===== src/rtl/microwave_cu_pkg.sv =====
// Shared encodings for the microwave control unit and its datapath:
// FSM states, datapath button pulse codes, field select codes and status LEDs.
package microwave_cu_pkg;

  typedef enum logic [2:0] {
    ST_IDLE    = 3'd0,
    ST_SET_MIN = 3'd1,
    ST_SET_SEC = 3'd2,
    ST_RUN     = 3'd3,
    ST_PAUSE   = 3'd4,
    ST_DONE    = 3'd5
  } state_t;

  localparam logic [1:0] BTN_NONE = 2'b00;
  localparam logic [1:0] BTN_UP   = 2'b10;
  localparam logic [1:0] BTN_DOWN = 2'b01;

  localparam logic [1:0] SEL_NONE = 2'b00;
  localparam logic [1:0] SEL_MIN  = 2'b10;
  localparam logic [1:0] SEL_SEC  = 2'b01;

  localparam logic [2:0] LED_NONE  = 3'b000;
  localparam logic [2:0] LED_RUN   = 3'b100;
  localparam logic [2:0] LED_PAUSE = 3'b010;
  localparam logic [2:0] LED_DONE  = 3'b001;

  function automatic logic [2:0] led_of(state_t s);
    case (s)
      ST_RUN:   led_of = LED_RUN;
      ST_PAUSE: led_of = LED_PAUSE;
      ST_DONE:  led_of = LED_DONE;
      default:  led_of = LED_NONE;
    endcase
  endfunction

endpackage


===== src/rtl/microwave_cu_btn_edge_det.sv =====
// Rising-edge detector for one debounced button level.
// The previous level resets to 1 so a button held through reset never counts as a press.
module btn_edge_det (
  input  logic clk,
  input  logic rst,
  input  logic level,
  output logic press
);

  logic prev;

  always_ff @(posedge clk) begin
    if (rst) prev <= 1'b1;
    else     prev <= level;
  end

  assign press = level & ~prev;

endmodule


===== src/rtl/microwave_cu.sv =====
// Microwave oven control unit: button edge detection, operating-mode FSM and
// buzzer timer. All outputs are registered alongside the state.
//
// state   | meaning
// IDLE    | waiting, no field selected
// SET_MIN | up/down adjust minutes
// SET_SEC | up/down adjust seconds
// RUN     | countdown enabled
// PAUSE   | countdown held (start press or door opened)
// DONE    | buzzer sounding for DONE_CYC cycles
module microwave_cu
  import microwave_cu_pkg::*;
#(
  parameter int DONE_CYC = 300
) (
  input  logic       clk,
  input  logic       rst,
  input  logic       btn_mode,
  input  logic       btn_up,
  input  logic       btn_down,
  input  logic       btn_start,
  input  logic       btn_cancel,
  input  logic       door_open,
  input  logic [5:0] min,
  input  logic [5:0] sec,
  input  logic       finish,
  output logic [1:0] btn,
  output logic [1:0] sel,
  output logic       run,
  output logic       buzzer,
  output logic [2:0] state_led
);

  localparam int CW = (DONE_CYC > 1) ? $clog2(DONE_CYC) : 1;

  logic [4:0] level, press;
  logic       p_mode, p_up, p_down, p_start, p_cancel;

  assign level = {btn_mode, btn_up, btn_down, btn_start, btn_cancel};
  assign {p_mode, p_up, p_down, p_start, p_cancel} = press;

  for (genvar i = 0; i < 5; i++) begin : g_edge
    btn_edge_det u_edge (
      .clk   (clk),
      .rst   (rst),
      .level (level[i]),
      .press (press[i])
    );
  end

  state_t        state, state_nxt;
  logic [1:0]    btn_nxt;
  logic [CW-1:0] done_cnt;
  logic          can_run, done_tc;

  assign can_run = !door_open && ({min, sec} != 12'd0);
  assign done_tc = (done_cnt == CW'(DONE_CYC - 1));

  // Priority: cancel > finish > door_open > start > mode > up/down
  always_comb begin
    state_nxt = state;
    btn_nxt   = BTN_NONE;
    if (p_cancel) begin
      state_nxt = ST_IDLE;
    end else begin
      case (state)
        ST_IDLE, ST_SET_MIN, ST_SET_SEC: begin
          if (p_start) begin
            if (can_run) state_nxt = ST_RUN;
          end else if (p_mode) begin
            case (state)
              ST_IDLE:    state_nxt = ST_SET_MIN;
              ST_SET_MIN: state_nxt = ST_SET_SEC;
              default:    state_nxt = ST_IDLE;
            endcase
          end else if (state != ST_IDLE && (p_up ^ p_down)) begin
            btn_nxt = p_up ? BTN_UP : BTN_DOWN;
          end
        end
        ST_RUN: begin
          if (finish)                    state_nxt = ST_DONE;
          else if (door_open || p_start) state_nxt = ST_PAUSE;
        end
        ST_PAUSE: begin
          if (p_start && can_run) state_nxt = ST_RUN;
        end
        ST_DONE: begin
          if ((|press) || done_tc) state_nxt = ST_IDLE;
        end
        default: state_nxt = ST_IDLE;
      endcase
    end
  end

  always_ff @(posedge clk) begin
    if (rst) begin
      state     <= ST_IDLE;
      btn       <= BTN_NONE;
      sel       <= SEL_NONE;
      run       <= 1'b0;
      buzzer    <= 1'b0;
      state_led <= LED_NONE;
      done_cnt  <= '0;
    end else begin
      state     <= state_nxt;
      btn       <= btn_nxt;
      sel       <= (state_nxt == ST_SET_MIN) ? SEL_MIN :
                   (state_nxt == ST_SET_SEC) ? SEL_SEC : SEL_NONE;
      run       <= (state_nxt == ST_RUN);
      buzzer    <= (state_nxt == ST_DONE);
      state_led <= led_of(state_nxt);
      if (state != ST_DONE)      done_cnt <= '0;
      else if (!done_tc)         done_cnt <= done_cnt + 1'b1;
    end
  end

endmodule

===== config.mk =====
export PLATFORM = ihp-sg13g2
export DESIGN_NAME = microwave_cu
export DESIGN_NICKNAME = d
export VERILOG_FILES = /design/src/rtl/microwave_cu_pkg.sv /design/src/rtl/microwave_cu_btn_edge_det.sv /design/src/rtl/microwave_cu.sv
export SDC_FILE = /design/constraint.sdc
export NUM_CORES = 1
export LEC_CHECK = 0
export BUFFER_PORTS_ARGS = -buffer_cell sg13g2_buf_2
export CAP_MARGIN = 20
export CELL_PAD_IN_SITES_DETAIL_PLACEMENT = 0
export CELL_PAD_IN_SITES_GLOBAL_PLACEMENT = 1
export CORE_AREA = 18 18 90 93
export CTS_CLUSTER_DIAMETER = 40
export CTS_CLUSTER_SIZE = 4
export DETAILED_ROUTE_END_ITERATION = 10
export DIE_AREA = 0 0 108 111
export GPL_ROUTABILITY_DRIVEN = 0
export PLACE_DENSITY_LB_ADDON = 0.1
export SLEW_MARGIN = 5
export SYNTH_ARGS = -nofsm -noshare
export SYNTH_HDL_FRONTEND = slang
export SYNTH_SLANG_ARGS = --single-unit

===== constraint.sdc =====
create_clock -name clk -period 2.6 [get_ports clk]
set_input_delay 0.26 -clock clk [delete_from_list [all_inputs] [get_ports clk]]
set_output_delay 0.26 -clock clk [all_outputs]
set_load 0.005 [all_outputs]

==> results of run 1 <==
-- final cells by class --
cell class | count | area [µm²]
Tie cell | 26 | 189
Timing Repair Buffer | 30 | 270
Sequential cell | 26 | 1270
Clock inverter | 2 | 10.9
Multi-Input combinational cell | 90 | 938
Clock buffer | 5 | 72.6
Fill cell | 308 | 2340
Inverter | 7 | 43.5
-- report_power, final --
part / total [W] / switching (W) / internal (W)
Sequential: 0.000548 / 0.00000383 / 0.000544
Combinational: 0.0000424 / 0.0000222 / 0.0000202
Clock: 0.000157 / 0.0000834 / 0.0000734
-- metrics by stage --
stage	hold WS, ns	std cells	total power [W]	utilization, %	area, µm²
floorplan	0.236	149	0.000577	-	2440
global placement	0.245	179	0.000595	52.8	2710
detailed placement	0.251	179	0.000597	52.8	2710
CTS	0.229	186	0.000754	54.5	2800
global route	0.225	186	0.000773	54.5	2800
finish	0.238	186	0.000747	54.5	2800
-- path summary, 6_finish.rpt --
| check | from | to | slack [ns] |
|---|---|---|---|
| hold reg to reg | g_edge[3].u_edge.prev | btn[1] | 0.27 |
| setup reg to reg | done_cnt[5] | state_led[1] | 1.17 |
| setup / recovery | done_cnt[5] | state_led[1] | 1.17 |
| hold / removal | btn_cancel | g_edge[0].u_edge.prev | 0.24 |
-- per-layer routing --
metal	part of all wire, %	track usage, %	wire [µm]	up-vias
Metal1	-	-	-	540
Metal2	56	12.5	2120	391
Metal3	42	7.01	1580	9
Metal4	1.3	0	48	0
Metal5	0	0	0	-
-- cells in the mapped netlist --
cell	count	area [µm²]
dfrbpq_1	26	1270
nor2_1	17	123
nor3_1	8	72.6
nand2_1	7	50.8
nand2b_1	7	63.5
xnor2_1	7	102
inv_1	6	32.7
nand3_1	5	45.4
nor2b_1	5	45.4
nor4_2	5	109
a21oi_1	4	36.3
or2_1	4	36.3
and2_1	3	27.2
nor4_1	3	32.7
xor2_1	3	43.5
and4_1	2	29.0
nand4_1	2	21.8
nor2_2	2	21.8
a221oi_1	1	14.5
a22oi_1	1	10.8
and2_2	1	10.9
inv_4	1	10.9
or3_1	1	12.7
or3_2	1	14.5
or4_1	1	14.5
tiehi	1	7.26
-- placed cells by master, fill, tap and decap left out, types with 4 or more instances in the layout --
| cell type | instances |
|---|---|
| buf_4 | 5 |
| nor4_2 | 5 |
| nand3_1 | 5 |
| nor2_1 | 17 |
| inv_1 | 8 |
| or2_1 | 4 |
| nand2_1 | 7 |
| xnor2_1 | 7 |
| tiehi | 26 |
| buf_2 | 29 |
| a21oi_1 | 4 |
| nor3_1 | 8 |
| nand2b_1 | 7 |
| dfrbpq_1 | 26 |
| nor2b_1 | 5 |
-- sequential cells by signal (all words and copies together) (netlist names) --
register	cells
state	3
g_edge.u_edge.prev	5
sel	2
state_led	3
btn	2
done_cnt	9
buzzer	1
run	1
-- logic make-up after synthesis --
family | count (synthesis)
simple gates | 74
other cells | 1
xor+xnor | 10
compound gates | 6
buf+inv | 7
flops | 26
==> impl_metrics.toml, run 1 <==
[critical_path]
arrival_ns = 1.50
critPathMaxStageDelay_ns = 0.28
crit_slowest_cell = "nor4_2"
required_ns = 2.67
startpoint_type = "flop"
end_kind = "flop"
worstPathCellList = "inv_1, nor4_2, nand4_1, and2_1, nor4_2, and4_1"
r2r_cells = 6
crit_buf_inv = 1
crit_type = "flop to flop"
crit_path_frequent_cell = "nor4_2"
path_max_fanout = 8
worst-path-stages = 6
crit_family = "simple AND/OR/NAND/NOR gates"

[clock_tree]
ctsResizeCount = 0
cts_hold_buf = 0
cts_made_buffers = 5
cts_tree = "built"
cts.sinks = 26
clk_pin_slew_ns = 0.05
clk_latency_ns = 0.19
htree_levels = 2
clockBufferDepth = 2
cts_setup_buffers = 0
cts_root_buf = "buf_4"

[cells_and_area]
antenna_cells = 0
fin_nets = 207
drive_above_1_share_pct = 23.7
syn_to_final_growth_pct = 23.7

[pwr]
vdd_ir_drop_max_mv = 4.84
p_per_area_nw_per_um2 = 267
leakage_nw = 153

[yosys]
yosys_warnings = 1
synth_compound_area_share_pct = 2.72
synth.cell_area_um2 = 2260
postSynthAreaPerCell_um2 = 18.2
syn_inst = 124
synth-seq-cells = 26
synth-xor-area-share_pct = 6.42
synth-simple-area-share_pct = 32.3
yosysUniqueCellTypes = 26
synth_comb_area_leader = "simple AND/OR/NAND/NOR gates"
seq_area_frac_synth_pct = 56.3
muxShareOfSynthArea_pct = 0

[place]
dp_slack_ns = 1.13
dpl.hpwl_um = 3040
io_buffers = 29

[floorplanning]
start_util_pct = 44.0
well_tap_count = 0
die_y_um = 111
coreArea_um2 = 5140
fp.dieArea_um2 = 12000
ios = 30
die_w_um = 108
rows = 19

[timing]
finalSetupViolCount = 0
tightest_slew_ns = 0.305
fin_crit_sh_pct = 54.9
finClkSkew_ns = 0.00545
max_freq_ghz = 0.700
min_period_ns = 1.43
setup-tns-final_ns = 0
timing.slew.headroom_pct = 87.8
hold_viol = 0
maxSlewViolCount = 0
setup_ws_ns = 1.17
drv_fanout = 0
grt_setup_unrepaired = "no"

[global_route]
grt_pass1_vias = 999
antenna_found_initial = 0
grt_overflow = 0
grt_max_degree = 9
track_usage_pct = 4.66
grt_pass1_wl_um = 6170

[hold_path]
min_path_type = "input port to flop"
whs_path_depth = 2

[routing]
drc_errors = 0
route.vias.total = 940
first_pass_iters = 4
vias_per_cell = 5.05
routed_wl_um = 3750
drtAntennaViolNets = 0
drt_iter0_markers = 39
routedWlPerCell_um = 20.1

[outcome]
status = "completed"

[run]
drv_cap = 0
Power figures use the tool's default switching activity.
==> run 2: changes to the inputs <==
- ABC_AREA: default -> 1
- CORE_AREA: 18 18 90 93 -> 18 18 107 88
- DIE_AREA: 0 0 108 111 -> 0 0 125 106
- clock period: 2.6 -> 1.4 ns (I/O delays scaled with it)
==> impl_metrics.toml, run 2 <==
[cells_and_area]
syn_to_final_growth_pct = 22.3
top_register = "done_cnt"
largest_reg_flops = 9
fin_nets = 242
layout_commonest_cell = "buf_2"
drive_above_1_share_pct = 28.5
final_cell_mix = "buf_2 (29), nand2_1 (28), dfrbpq_1 (26), tiehi (26), nor2_1 (22)"
final_core_util_pct = 48.8
top_regs = "done_cnt x9, g_edge.u_edge.prev x5"
antenna_cells = 0

[timing]
whs_ns = 0.114
setup-tns-final_ns = 0
finalSetupViolCount = 0
hold_viol = 0
max_freq_ghz = 0.942
fin_crit_sh_pct = 75.8
maxSlewViolCount = 0
setup_ws_ns = 0.339
min_period_ns = 1.06
grt_setup_unrepaired = "no"
finClkSkew_ns = 0.00666
timing.slew.headroom_pct = 93.4
tightest_slew_ns = 0.164
drv_fanout = 0

[clock_tree]
clockBufferDepth = 2
cts.sinks = 26
cts_root_buf = "buf_4"
cts_setup_buffers = 0
ctsResizeCount = 0
htree_levels = 2
clk_latency_ns = 0.19
cts_made_buffers = 5
clk_pin_slew_ns = 0.05
cts_tree = "built"
cts_hold_buf = 0

[routing]
route.metal3.wl_um = 1790
routedWlPerCell_um = 16.8
drc_errors = 0
vias_per_cell = 4.66
routed_wl_um = 3700
drt_iter0_markers = 43
wl_metal2_um = 1910
metal4WireLength_um = 9
drtAntennaViolNets = 0
first_pass_iters = 2
route.vias.total = 1030

[yosys]
postSynthAreaPerCell_um2 = 15.1
synth-main-ff-cell = "dfrbpq_1"
seq_area_frac_synth_pct = 53.1
synth_top_area_share_pct = 53.1
yosysUniqueCellTypes = 22
synth_commonest_cells = "nand2_1 (28), dfrbpq_1 (26), nor2_1 (22), inv_1 (15)"
yosys_warnings = 1
syn_inst = 159
synth-seq-cells = 26
synth.cell_area_um2 = 2400
synthTopCellsByArea = "dfrbpq_1 (53%), nand2_1 (8.5%), nor2_1 (6.7%)"
synth.most_common_cell = "nand2_1"
yosysTopAreaCell = "dfrbpq_1"

[floorplanning]
die_w_um = 125
die_y_um = 106
ios = 30
start_util_pct = 39.9
well_tap_count = 0
rows = 18
coreArea_um2 = 6010
fp.dieArea_um2 = 13300

[run]
drv_cap = 0

[critical_path]
critPathMaxStageDelay_ns = 0.23
end_kind = "flop"
crit_slowest_cell = "dfrbpq_1"
r2r_start = "done_cnt[0]"
worstPathCellList = "nand2_2, nor2_2, nand3_1, nand2_1, nand2_1, nor2b_1, nand3_1, nor3_1"
path_max_fanout = 4
critical_path.startpoint = "done_cnt[0]"
critPathCapture = "state_led[1]"
crit_type = "flop to flop"
reg2reg_to = "state_led[1]"
arrival_ns = 1.11
required_ns = 1.45
r2r_slack_ns = 0.34
startpoint_type = "flop"
r2r_cells = 8

[outcome]
status = "completed"

[global_route]
grt_overflow = 0
track_usage_pct = 4.18
grt_max_degree = 8
grt_pass1_wl_um = 6120
antenna_found_initial = 0
grt_pass1_vias = 1087

[pwr]
leakage_nw = 197
p_per_area_nw_per_um2 = 471
vdd_ir_drop_max_mv = 4.13

[place]
io_buffers = 29
dpl.hpwl_um = 3180
dp_slack_ns = 0.355

[hold_path]
min_path_type = "input port to flop"
whs_path_depth = 3
[run 2: how the worst min path moves through the flow]
stage                          start                     to  slack (ns)
2_1_floorplan                    rst               state[2]        0.20
3_3_place_gp   g_edge[3].u_edge.prev                 btn[1]        0.26
3_5_place_dp   g_edge[3].u_edge.prev                 btn[1]        0.26
4_1_cts                       btn_up  g_edge[3].u_edge.prev        0.11
5_1_grt                       btn_up  g_edge[3].u_edge.prev        0.11
6_report                      btn_up  g_edge[3].u_edge.prev        0.11
[run 2: logic make-up after synthesis]
logic type / Yosys count / share of synthesized area, %
DFF: 26 / 53.1
other: 1 / 0.303
xor gates and xnor gates: 1 / 0.605
buffers and inverters: 22 / 5.67
and+or+nand+nor: 100 / 36.9
AOI/OAI and AO/OA: 9 / 3.40
[run 2: area by class of cell]
| cell class | count | area, µm² |
|---|---|---|
| clock buffers | 5 | 72.6 |
| clock inverters | 2 | 10.9 |
| fillers | 382 | 3080 |
| inverters | 22 | 136 |
| multi-input cells | 110 | 982 |
| flip-flops and latches | 26 | 1270 |
| tie cells | 26 | 189 |
| repair buffers | 30 | 270 |
[run 2: critical path: cells and delay by family (launching register included)]
family / cells / cell delay [ns]
simple gates: 8 / 0.68
flops: 1 / 0.23
[run 2: metal layers]
metal | vias up | share of wire, % | track usage, %
Metal1 | 608 | - | -
Metal5 | - | 0 | 0
Metal3 | 3 | 48 | 7.56
Metal4 | 0 | 0.24 | 0
Metal2 | 419 | 52 | 9.37
[run 2: power by group]
part / total, W / internal [W] / switching, W
logic: 0.0000830 / 0.0000381 / 0.0000450
clock network: 0.000283 / 0.000136 / 0.000147
registers: 0.00102 / 0.00101 / 0.00000589
[run 2: metrics by stage]
stage	instance area [µm²]	std cells	total power [W]
finish	2930	221	0.00138
global route	2930	221	0.00143
CTS	2930	221	0.00139
detailed placement	2850	214	0.00111
global placement	2850	214	0.00111
floorplan	2580	184	0.00108
